<file path="config.mk">
export PLATFORM = asap7
export DESIGN_NAME = nn_dense_layer
export DESIGN_NICKNAME = d
export VERILOG_FILES = /design/src/rtl/nn_dense_layer.sv
export SDC_FILE = /design/constraint.sdc
export NUM_CORES = 1
export LEC_CHECK = 0
export BUFFER_PORTS_ARGS = -buffer_cell BUFx2_ASAP7_75t_R
export CORE_ASPECT_RATIO = 0.5
export CORE_MARGIN = 1
export CORE_UTILIZATION = 65
export CORNER = TC
export DETAILED_ROUTE_END_ITERATION = 10
export HOLD_SLACK_MARGIN = 10.0
export MAX_ROUTING_LAYER = M5
export PLACE_DENSITY_LB_ADDON = 0.3
export SYNTH_ARGS = -nofsm -noshare
export SYNTH_HDL_FRONTEND = slang
export SYNTH_SLANG_ARGS = --single-unit
</file>
<file path="constraint.sdc">
# times in ps, capacitances in fF
create_clock -name clk -period 1070 [get_ports clk]
set_clock_uncertainty 5 [all_clocks]
set_input_delay 214 -clock clk [delete_from_list [all_inputs] [get_ports clk]]
set_output_delay 214 -clock clk [all_outputs]
set_load 2 [all_outputs]
</file>
<file path="src/rtl/nn_dense_layer.sv">
`default_nettype none
// +----------------------------------------------------------------------------+
// | nn_dense_layer: sequential fully-connected layer, Q3.4 weights/activations |
// | Revision: 1.0                                                              |
// +----------------------------------------------------------------------------+
module nn_dense_layer #(
  parameter int N_IN = 2,
  parameter int N_OUT = 2,
  parameter logic [N_OUT*N_IN*8-1:0] W = {(N_OUT*N_IN){8'h10}},
  parameter logic [N_OUT*8-1:0] B = {8'hE8, 8'hF8},
  parameter int ACT = 0,
  localparam int AW = (N_IN > 1) ? $clog2(N_IN) : 1
) (
  input  logic                    clk,
  input  logic                    rst,
  input  logic                    req,
  input  logic signed [7:0]       rd_data,
  output logic                    rd_en,
  output logic [AW-1:0]           rd_addr,
  output logic [N_OUT*8-1:0]      out_data,
  output logic                    ack_layer
);

  localparam int IW = $clog2(N_IN + 1);
  localparam int JW = (N_OUT > 1) ? $clog2(N_OUT) : 1;

  typedef enum logic [1:0] {
    S_IDLE    = 2'd0,
    S_READ    = 2'd1,
    S_COMPUTE = 2'd2,
    S_DONE    = 2'd3
  } state_t;

  state_t                   state_q, state_d;
  logic                     rd_en_q, rd_en_d;
  logic [AW-1:0]            rd_addr_q, rd_addr_d;
  logic signed [7:0]        x_q [N_IN];
  logic signed [7:0]        x_d [N_IN];
  logic [IW-1:0]            mac_idx_q, mac_idx_d;
  logic [JW-1:0]            neuron_q, neuron_d;
  logic signed [19:0]       acc_q, acc_d;
  logic [N_OUT*8-1:0]       out_q, out_d;
  logic                     ack_q, ack_d;

  logic signed [7:0]        w_sel;
  logic signed [7:0]        x_sel;
  logic [7:0]               b_next;
  logic signed [15:0]       prod;
  logic signed [19:0]       acc_sum;
  logic signed [15:0]       scaled;
  logic [7:0]               act_val;

  // Bias in Q3.4 becomes Q.8 in the accumulator: sign-extend, shift left by 4.
  function automatic logic signed [19:0] bias_q8(input logic [7:0] b);
    return {{8{b[7]}}, b, 4'b0000};
  endfunction

  always_comb begin
    w_sel  = '0;
    x_sel  = '0;
    b_next = '0;
    for (int j = 0; j < N_OUT; j++) begin
      if (neuron_q + 1'b1 == JW'(j)) b_next = B[j*8 +: 8];
      for (int i = 0; i < N_IN; i++) begin
        if (neuron_q == JW'(j) && mac_idx_q == IW'(i)) w_sel = W[(j*N_IN+i)*8 +: 8];
      end
    end
    for (int i = 0; i < N_IN; i++) begin
      if (mac_idx_q == IW'(i)) x_sel = x_q[i];
    end
  end

  assign prod    = x_sel * w_sel;
  assign acc_sum = acc_q + {{4{prod[15]}}, prod};
  assign scaled  = acc_q[19:4];

  generate
    if (ACT == 0) begin : g_act_step
      assign act_val = (scaled > 16'sd0) ? 8'd16 : 8'd0;
    end else begin : g_act_relu
      logic [7:0] sat_val;
      always_comb begin
        sat_val = scaled[7:0];
        if (scaled > 16'sd127) sat_val = 8'd127;
        else if (scaled < -16'sd128) sat_val = 8'h80;
      end
      assign act_val = scaled[15] ? 8'd0 : sat_val;
    end
  endgenerate

  always_comb begin
    state_d   = state_q;
    rd_en_d   = 1'b0;
    rd_addr_d = '0;
    x_d       = x_q;
    mac_idx_d = mac_idx_q;
    neuron_d  = neuron_q;
    acc_d     = acc_q;
    out_d     = out_q;
    ack_d     = ack_q;
    case (state_q)
      S_IDLE: begin
        if (req) begin
          state_d = S_READ;
          rd_en_d = 1'b1;
        end
      end
      S_READ: begin
        for (int k = 0; k < N_IN; k++) begin
          if (rd_addr_q == AW'(k)) x_d[k] = rd_data;
        end
        if (rd_addr_q == AW'(N_IN - 1)) begin
          state_d   = S_COMPUTE;
          mac_idx_d = '0;
          neuron_d  = '0;
          acc_d     = bias_q8(B[7:0]);
        end else begin
          rd_en_d   = 1'b1;
          rd_addr_d = rd_addr_q + 1'b1;
        end
      end
      S_COMPUTE: begin
        // mac_idx == N_IN marks the activation cycle of the current neuron
        if (mac_idx_q == IW'(N_IN)) begin
          for (int j = 0; j < N_OUT; j++) begin
            if (neuron_q == JW'(j)) out_d[j*8 +: 8] = act_val;
          end
          mac_idx_d = '0;
          if (neuron_q == JW'(N_OUT - 1)) begin
            state_d = S_DONE;
            ack_d   = 1'b1;
          end else begin
            neuron_d = neuron_q + 1'b1;
            acc_d    = bias_q8(b_next);
          end
        end else begin
          acc_d     = acc_sum;
          mac_idx_d = mac_idx_q + 1'b1;
        end
      end
      S_DONE: begin
        state_d = S_DONE;
      end
      default: state_d = S_IDLE;
    endcase
  end

  always_ff @(posedge clk) begin
    if (rst) begin
      state_q   <= S_IDLE;
      rd_en_q   <= 1'b0;
      rd_addr_q <= '0;
      x_q       <= '{default: '0};
      mac_idx_q <= '0;
      neuron_q  <= '0;
      acc_q     <= '0;
      out_q     <= '0;
      ack_q     <= 1'b0;
    end else begin
      state_q   <= state_d;
      rd_en_q   <= rd_en_d;
      rd_addr_q <= rd_addr_d;
      x_q       <= x_d;
      mac_idx_q <= mac_idx_d;
      neuron_q  <= neuron_d;
      acc_q     <= acc_d;
      out_q     <= out_d;
      ack_q     <= ack_d;
    end
  end

  assign rd_en     = rd_en_q;
  assign rd_addr   = rd_addr_q;
  assign out_data  = out_q;
  assign ack_layer = ack_q;

endmodule
`default_nettype wire

</file>
==> impl_results.md, run 1 <==
- Worst vdd ir: 1.293 mV
- Area Overhead vs Synth: 1.861%
- Ports: 30
- Req. time, crit path: between 1000 and 1500 ps
- Fin crit share: 41.32%
- Netlist cell types: 39
- Hold Vio Cnt, Final: 0
- Post-CTS Hold Buffers: 0
- Via/cell ratio: between 7 and 8
- Postcts setup bufs: 0
- Gr usage total: approximately 13%
- DP HPWL: 619.9 um
- Fraction of layout cells with a size suffix above 1: about a third
- Synth Flop Type: DFFHQNx1
- Tmin final: between 400 and 500 ps
- Post-synthesis cell count: 375
- FILL cells: 311
- Most frequent cells after synthesis: DFFHQNx1, INVx1, BUFx2
- CTS tree: done
- CTS resizes: 0
- CP Launch Type: flip-flop
- LEAKAGE: 40.74 nW
- First-pass GRT wire length: ~1400 um
- Final setup margin: 627.9 ps
- WL final: 834 um
- DRT antenna net count: 0
- MaxCap Viol Count: 0
- CTS Buffer Depth: 2
- RD Place Congestion: around 0.57
- Synth area leader: DFFHQNx1
- Largest stage delay on the critical path: around 100 ps
- FF+latch count, synth: between 40 and 50
- Die width: 13.93 um
- HP Class: flip-flop to flip-flop
- Top cell type's share of synthesized area: a little over a quarter
- Clock sinks: 42
- Outcome: complete, no violations
- Max Clk Rate: 2262 MHz
- Synthesized cell area: about 46 sq um
- CTS Buf Count: 5
- Worst setup EP type: flip-flop
- TNS Setup: 0 ps
- Number of endpoints failing setup at the final stage: 0
- Top cells by area, synth: DFFHQNx1, OA211x2, BUFx2, AND3x1, AO211x2
- H-tree levels: 2
- DRT iter0 DRCs: between 70 and 80
- Total grt overflow: 0
- Arr. time, crit path: 492 ps
- Crit-path cells: NAND2x1 > OA211x2 > OR3x1 > AO22x2 > AO21x1 > AO21x1 > OR4x1 > OA211x2
- RSZ-0062 raised after global routing: false
- Post-layout nets: 385
- PortBufs: 15
- Crit-path max FO: 29
- Via count: 3318
- Largest net degree at the start of global routing: 30
- Critical-path top delay cell: DFFHQNx1
- PD cells: 3155 mW/mm^2
- Die area: 110.9 sq um
- Vias in the first global route: 3143
- Die height: 7.964 um
- Ys async rst share: 0%
- Cell with the most instances after synthesis: DFFHQNx1
- Clock root buffer: BUFx4
- Slew @ Worst Pin: 186.5 ps
- Skew-Pair Late Insertion Delay: 58 ps
- Slew HR: around two fifths
- Core Area: 67.36 sq um
- Initial Utilization: 68.64%
- Crit path kind: flip-flop to flip-flop
- Register area share after synthesis: 26.49%
- # DRC: 0
- Number of synthesis warnings: 1
- Dpl ws: 614.7 ps
- Flop-to-flop setup slack: 628 ps
- FP Rows: 21
- Clock slew at reported path FFs: 26 ps
- Slew Viols, Final: 0
- First-pass DRT Iterations: 4
- Drt wl/cell: 2.000 um
- Antenna diodes: 0
- Mean post-synth cell area: about 0.12 sq um
[flip-flops by register name, indices dropped and copies added (netlist names)]
register and flops:
acc_q 16, x_q 16, mac_idx_q 2, out_data 2
state_q 2, ack_layer 1, neuron_q 1, rd_addr 1
rd_en 1
[path summary, 6_finish.rpt]
kind                 from         to  cells after the start
min reg2reg     ack_layer  ack_layer                      1
max reg2reg  mac_idx_q[0]  acc_q[19]                      8
min             ack_layer  ack_layer                      1
max          mac_idx_q[0]  acc_q[19]                      8
[metrics by stage]
| stage | power, W | hold WS [ps] | instances | utilization (%) | instance area, sq um |
|---|---|---|---|---|---|
| 2_1_floorplan | 0.0001173 | 47.16 | 388 | - | 46.80 |
| 3_3_place_gp | 0.0001184 | 48.62 | 409 | 68.59 | 46.20 |
| 3_5_place_dp | 0.0001200 | 49.60 | 409 | 68.59 | 46.20 |
| 4_1_cts | 0.0001484 | 49.42 | 417 | 69.91 | 47.09 |
| 5_1_grt | 0.0001530 | 50.44 | 417 | 69.91 | 47.09 |
| 6_report | 0.0001486 | 49.31 | 417 | 69.91 | 47.09 |
[layout by cell type (no fill, tap or decap), types with 2 or more instances in the layout]
cell	instances
AND5x1	2
AO211x2	9
AND3x1	24
INVx1	35
AOI21x1	11
AO22x2	2
OA22x2	2
AND2x2	17
BUFx4	5
TIELOx1	14
XOR2x2	4
DFFHQNx1	42
BUFx2	16
MAJx2	3
AOI211x1	3
AOI22x1	4
OAI21x1	6
OR4x1	17
AND4x1	10
AO21x1	12
OA211x2	21
AO22x1	9
NAND3x1	4
AOI221x1	4
OR5x1	2
AO221x1	2
XNOR2x2	11
OR2x2	8
OR3x1	18
NOR2x1	11
OA21x2	15
NAND2x1	23
[cell type report]
type,instances,area (sq um),area share [%]
clock buffers,7,0.7873,1.672
clock inverters,1,0.1021,0.2167
inverters,37,1.662,3.529
multi-input cells,259,29.36,62.35
flip-flops and latches,42,12.25,26.01
well taps,42,1.225,2.601
tie cells,14,0.6124,1.300
repair buffers,15,1.094,2.322
[per-layer routing]
metal  global-route usage [%]  wire [um]  share of wire (%)
M7                          -          0                  0
M6                          -          0                  0
M5                      1.350          9                1.1
M4                      2.745         82                9.8
M3                      20.73        407                 49
M2                      22.22        334                 40
[kinds of logic (layout without fill, tap and decap cells)]
| family | Yosys count | in the layout | share of synthesized area [%] |
|---|---|---|---|
| buffers and inverters | 73 | 60 | 9.902 |
| AND/OR/NAND/NOR | 136 | 136 | 27.47 |
| flip-flops | 42 | 42 | 26.49 |
| AO/OA/AOI/OAI | 104 | 104 | 29.61 |
| adder cells (fa/ha/maj) | 3 | 3 | 0.8515 |
| XOR/XNOR | 16 | 16 | 5.582 |
| other | 1 | 14 | 0.09461 |
[power breakdown]
part | internal (W) | leakage, nW | switching, W
combinational | 0.0000273 | 30.3 | 0.0000297
clock | 0.0000139 | 1.10 | 0.0000161
sequential | 0.0000534 | 9.32 | 0.00000803
total | 0.0000946 | 40.7 | 0.0000539
[worst max-delay path, delay by kind of cell (launching register included)]
kind            cells  cell delay [ps]
compound gates      5              208
flops               1              104
simple gates        3              112
No activity file was read; power rests on OpenSTA's default activity.
==> inputs of run 2 (changes only) <==
--- a/config.mk
+++ b/config.mk
@@ -5,10 +5,11 @@
 export SDC_FILE = /design/constraint.sdc
 export NUM_CORES = 1
 export LEC_CHECK = 0
+export ABC_AREA = 1
 export BUFFER_PORTS_ARGS = -buffer_cell BUFx2_ASAP7_75t_R
 export CORE_ASPECT_RATIO = 0.5
 export CORE_MARGIN = 1
-export CORE_UTILIZATION = 65
+export CORE_UTILIZATION = 61
 export CORNER = TC
 export DETAILED_ROUTE_END_ITERATION = 10
 export HOLD_SLACK_MARGIN = 10.0
==> constraint.sdc (replaced) <==
# times in ps, capacitances in fF
create_clock -name clk -period 436 [get_ports clk]
set_clock_uncertainty 5 [all_clocks]
set_input_delay 87.2 -clock clk [delete_from_list [all_inputs] [get_ports clk]]
set_output_delay 87.2 -clock clk [all_outputs]
set_load 2 [all_outputs]
==> run 2 against run 1 <==
Compared with the run above: global-route usage fell by 0.28 points; core utilization fell by 3.2 points; count of clock-buffer cells in the layout did not move; total power rose by 140%; wire length rose by 13%; critical path type unchanged; largest cell class unchanged.
==> impl_results.md, run 2 <==
- Outcome: complete, no violations
- Via/cell ratio: a little under 7
- Mean post-synth cell area: 0.1162 sq um
- Crit path kind: flip-flop to flip-flop
- Crit-path max FO: 9
- H-tree levels: 2
- Worst setup EP type: flip-flop
- PD cells: 6743 mW/mm^2
- LEAKAGE: 47.59 nW
- Req. time, crit path: 477 ps
- Drt wl/cell: 1.856 um
- Storage cell area: 12.25 sq um
- Most common cell after layout, fill and taps aside: INVx1
- Cell with the most instances after synthesis: INVx1
- DRT iter0 DRCs: 17
- Largest net degree at the start of global routing: 21
- Top Registers: acc_q x16, x_q x16
- Top cells by area, synth: DFFHQNx1, NAND2x1, AOI21x1, OAI21x1, NOR2x1
- Top cell type's share of synthesized area: between 20% and 30%
- CTS Buffer Depth: 2
- Slew HR: 51.01%
- Clock slew at reported path FFs: roughly 27 ps
- Routed wl M3: 423 um
- CTS tree: done
- Die height: about 8.5 um
- Die width: 14.99 um
- Max Clk Rate: 2654 MHz
- Ports: 30
- Postcts setup bufs: 0
- # DRC: 0
- Area Overhead vs Synth: 4.276%
- PortBufs: 15
- Tmin final: 376.8 ps
- Most frequent cells after synthesis: INVx1, NAND2x1, DFFHQNx1
- Clock root buffer: BUFx4
- Number of endpoints failing setup at the final stage: 0
- Arr. time, crit path: 418 ps
- Multi-input gate area: around 34 sq um
- Worst vdd ir: 3.550 mV
- RSZ-0062 raised after global routing: false
- Critical-path top delay cell: DFFHQNx1
- Post-CTS Hold Buffers: 0
- Synth area leader: DFFHQNx1
- Clock sinks: 42
- Vias in the first global route: 3148
- Register area share after synthesis: 23.79%
- Cells after DPL: 499
- Largest stage delay on the critical path: between 90 and 100 ps
- Slew @ Worst Pin: 156.8 ps
- Slew Viols, Final: 0
- CTS Buf Count: 5
- WL final: around 940 um
- Total grt overflow: 0
- CTS resizes: 0
- Ys async rst share: 0%
- Antenna diodes: 0
- M2 wire length: between 400 and 500 um
- Skew-Pair Late Insertion Delay: 58 ps
- Cell Count, Final, Fillers Out: approximately 510
- WL M4: about 93 um
- CP Launch Type: flip-flop
- Number of synthesis warnings: 1
- FF+latch count, synth: between 40 and 50
- FP Rows: 23
- Synthesized cell area: 51.48 sq um
- TNS Setup: 0 ps
- Gr usage total: 12.47%
- DP HPWL: 749 um
- FILL cells: 450
- Core Area: 80.48 sq um
- First-pass GRT wire length: about 1500 um
- Hold Vio Cnt, Final: 0
- Fraction of layout cells with a size suffix above 1: around a quarter
- Crit-path cells: INVx5 > NAND2x2 > NOR2x2 > OAI21x1 > NAND2x1 > NAND2x1 > INVx2 > NAND2x1 > INVx2 > AOI21x1 > AOI21x1 > AOI21x1
- Fin crit share: 86.42%
- Post-synthesis cell count: 443
- Initial Utilization: a little under two thirds
- RD Place Congestion: 0.6242
- Final hold slack: about 41 ps
- Commonest cells after routing, fill and taps aside: INVx1, NAND2x1, DFFHQNx1
- Via count: 3480
- Netlist cell types: 32
- DRT antenna net count: 0
- Synth Flop Type: DFFHQNx1
- Post-layout nets: 471
- Die area: 127.4 sq um
- HP Class: input port to flip-flop
- MaxCap Viol Count: 0
- First-pass DRT Iterations: 4
-- run 2: worst paths after layout --
check	startpoint	to	slack (ps)	cells past startpoint
worst max-delay path	mac_idx_q[0]	acc_q[14]	59	12
worst min register to register	neuron_q	out_data[12]	60	2
worst max register to register	mac_idx_q[0]	acc_q[14]	59	12
worst min-delay path	rd_data[2]	x_q[10]	41	2
-- run 2: cell type report --
cell class              instances  area share, %
clock buffers                   7          1.467
clock inverters                 1         0.1901
inverters                      74          6.219
multi-input cells             302          62.66
flip-flops and latches         42          22.81
well taps                      46          2.499
tie cells                      14          1.141
repair buffers                 21          3.015
-- run 2: cells by family (layout without fill, tap and decap cells) --
kind of cell	Yosys count	in the layout	share of synthesized area (%)
compound gates	129	129	28.12
xor+xnor	15	15	4.730
buf+inv	98	103	10.79
flops	42	42	23.79
other cells	1	14	0.08496
simple gates	158	158	32.48
-- run 2: where the power goes --
part	leakage (nW)	switching [W]	internal [W]
Sequential	9.33	0.0000128	0.000131
Clock	1.10	0.0000413	0.0000341
Combinational	37.2	0.0000877	0.0000547
-- run 2: routing by layer --
| metal | up-vias | share of wire [%] | global-route usage [%] |
|---|---|---|---|
| M7 | - | 0 | - |
| M6 | 0 | 0 | - |
| M5 | 0 | 1.5 | 1.639 |
| M4 | 18 | 9.9 | 2.339 |
| M3 | 183 | 45 | 18.97 |
| M2 | 1849 | 43 | 23.19 |
| M1 | 1430 | - | - |
-- run 2: through the flow --
step           total power (W)  setup WS (ps)  cell area [sq um]  util, %
4_1_cts              0.0003622          59.31              53.68    66.70
3_3_place_gp         0.0002900          61.49              52.79    65.60
5_1_grt              0.0003726          40.44              53.68    66.70
6_report             0.0003620          59.21              53.68    66.70
3_5_place_dp         0.0002907          56.34              52.79    65.60
2_1_floorplan        0.0002792          99.63              52.05        -
-- run 2: critical path, delay by kind of cell, from the launching register on --
family / cells / cell delay (ps)
flops: 1 / 93
simple gates: 5 / 142
buf+inv: 3 / 53
compound gates: 4 / 68
==> inputs of run 3 (changes only) <==
--- a/config.mk
+++ b/config.mk
@@ -5,11 +5,10 @@
 export SDC_FILE = /design/constraint.sdc
 export NUM_CORES = 1
 export LEC_CHECK = 0
-export ABC_AREA = 1
 export BUFFER_PORTS_ARGS = -buffer_cell BUFx2_ASAP7_75t_R
 export CORE_ASPECT_RATIO = 0.5
 export CORE_MARGIN = 1
-export CORE_UTILIZATION = 61
+export CORE_UTILIZATION = 60
 export CORNER = TC
 export DETAILED_ROUTE_END_ITERATION = 10
 export HOLD_SLACK_MARGIN = 10.0
==> run 3 against run 2 <==
Compared with the run above: first-iteration DRC count increased to 5.4 times the previous value; register-to-register slack got worse by 22 ps; sequential power increased by 4%; critical path depth decreased by 3; count of clock-buffer cells in the layout unchanged; largest power group unchanged; die area decreased by 7.1%; final area decreased by 11%; flip-flop and latch count unchanged; worst hold slack improved by 3.1 ps; global-route usage decreased by 0.94 points; combinational power about the same; sequential share of layout area increased by 2.8 points.
==> impl_results.md, run 3 (synthesis gave the netlist of run 1 again) <==
- First-pass DRT Iterations: 4
- Arr. time, crit path: approximately 440 ps
- Overall power: 0.0003803 W
- Crit-path max FO: 19
- Fin crit share: 91.58%
- CTS tree: done
- MaxCap Viol Count: 0
- Area Overhead vs Synth: 3.501%
- Vias in the first global route: about 3000
- Worst setup EP type: flip-flop
- Outcome: complete, no violations
- FILL cells: between 300 and 400
- Antenna diodes: 0
- PD cells: 7948 mW/mm^2
- CTS Buf Count: 5
- Number of endpoints failing setup at the final stage: 0
- Postcts setup bufs: 0
- Die height: 8.207 um
- FP Rows: 22
- Die width: 14.41 um
- Internal power: 0.0002472 W
- Post-CTS Hold Buffers: 0
- First-pass GRT wire length: 1378 um
- PortBufs: 15
- Clock share of power: 22.7%
- Drt wl/cell: a little under 2 um
- Ports: 30
- Req. time, crit path: 475 ps
- Core Area: 73.45 sq um
- Switch share: 35.00%
- Slew Viols, Final: 0
- Fraction of layout cells with a size suffix above 1: 32.63%
- Cells after DPL: 416
- Commonest cells after routing, fill and taps aside: DFFHQNx1, INVx1, AND3x1
- Flop pwr share: 39.5%
- Largest net degree at the start of global routing: 27
- Hold Vio Cnt, Final: 0
- # DRC: 0
- RD Place Congestion: 0.6012
- Total grt overflow: 0
- Slew @ Worst Pin: 183.3 ps
- WL final: 843 um
- H-tree levels: 2
- Clock root buffer: BUFx4
- Clock slew at reported path FFs: 25 ps
- Via count: between 3000 and 4000
- CTS resizes: 0
- Max Clk Rate: approximately 2500 MHz
- DRT antenna net count: 0
- Post-layout nets: approximately 400
- Crit path kind: flip-flop to flip-flop
- CP Launch Type: flip-flop
- Worst vdd ir: 3.379 mV
- Slew HR: 42.73%
- Comb power frac: ~38%
- Buffers and inverters on the worst path: 1
- DP HPWL: approximately 630 um
- Via/cell ratio: 7.778
- HP Class: input port to flip-flop
- Final setup margin: approximately 37 ps
- Gr usage total: a little under an eighth
- Clock sinks: 42
- Top Registers: acc_q x16, x_q x16
- Critical-path top delay cell: DFFHQNx1
- Die area: 118.3 sq um
- Largest delay contributor family on the critical path: compound AO/OA/AOI/OAI gates
- TNS Setup: 0 ps
- Initial Utilization: 62.94%
- Dpl ws: around 47 ps
- Crit-path cells: NAND2x1 > OA211x2 > BUFx6f > XNOR2x2 > NAND2x1 > AO211x2 > AO32x1 > XNOR2x2 > AOI221x1
- LEAKAGE: about 42 nW
- Sw power: 0.0001331 W
- CTS Buffer Depth: 2
- Tmin final: around 400 ps
- Most common cell after layout, fill and taps aside: DFFHQNx1
- DRT iter0 DRCs: 92
- Cell Count, Final, Fillers Out: around 420
- Largest stage delay on the critical path: around 90 ps
- Skew-Pair Late Insertion Delay: 58 ps
- RSZ-0062 raised after global routing: false
run 3: final timing paths:
| kind | start | endpoint | slack, ps | cells after the start |
|---|---|---|---|---|
| max | mac_idx_q[0] | acc_q[16] | 37 | 9 |
| min | rd_data[7] | x_q[15] | 44 | 2 |
| max reg2reg | mac_idx_q[0] | acc_q[16] | 37 | 9 |
| min reg2reg | ack_layer | ack_layer | 50 | 1 |
run 3: per-layer routing:
metal  GRT usage (%)  routed length [um]  vias to the layer above  share of wire (%)
M5             1.524                  15                        0                1.8
M7                 -                   0                        -                  0
M3             17.08                 388                      170                 46
M2             22.04                 367                     1787                 44
M4             2.250                  72                       14                8.5
M1                 -                   -                     1327                  -
M6                 -                   0                        0                  0
run 3: area by class of cell:
class	count	area (sq um)	area share, %
clock buffers	7	1.021	2.133
clock inverters	1	0.07290	0.1523
inverters	37	1.662	3.473
multi-input cells	259	29.36	61.36
flip-flops and latches	42	12.25	25.59
well taps	44	1.283	2.681
tie cells	14	0.6124	1.280
repair buffers	20	1.589	3.321
run 3: stage by stage:
stage	instance area [sq um]	hold slack [ps]	utilization [%]
floorplan	46.80	47.16	-
global placement	46.76	48.58	63.66
detailed placement	46.76	50.15	63.66
CTS	47.85	44.38	65.14
global route	47.85	43.39	65.14
finish	47.85	44.37	65.14
run 3: power groups by stage:
stage          clock (W)  combinational [W]  sequential (W)
6_report       0.0000864           0.000144        0.000150
5_1_grt        0.0000897           0.000150        0.000151
4_1_cts        0.0000868           0.000143        0.000150
3_5_place_dp           0           0.000142        0.000155
3_3_place_gp           0           0.000140        0.000155
2_1_floorplan          0           0.000143        0.000145
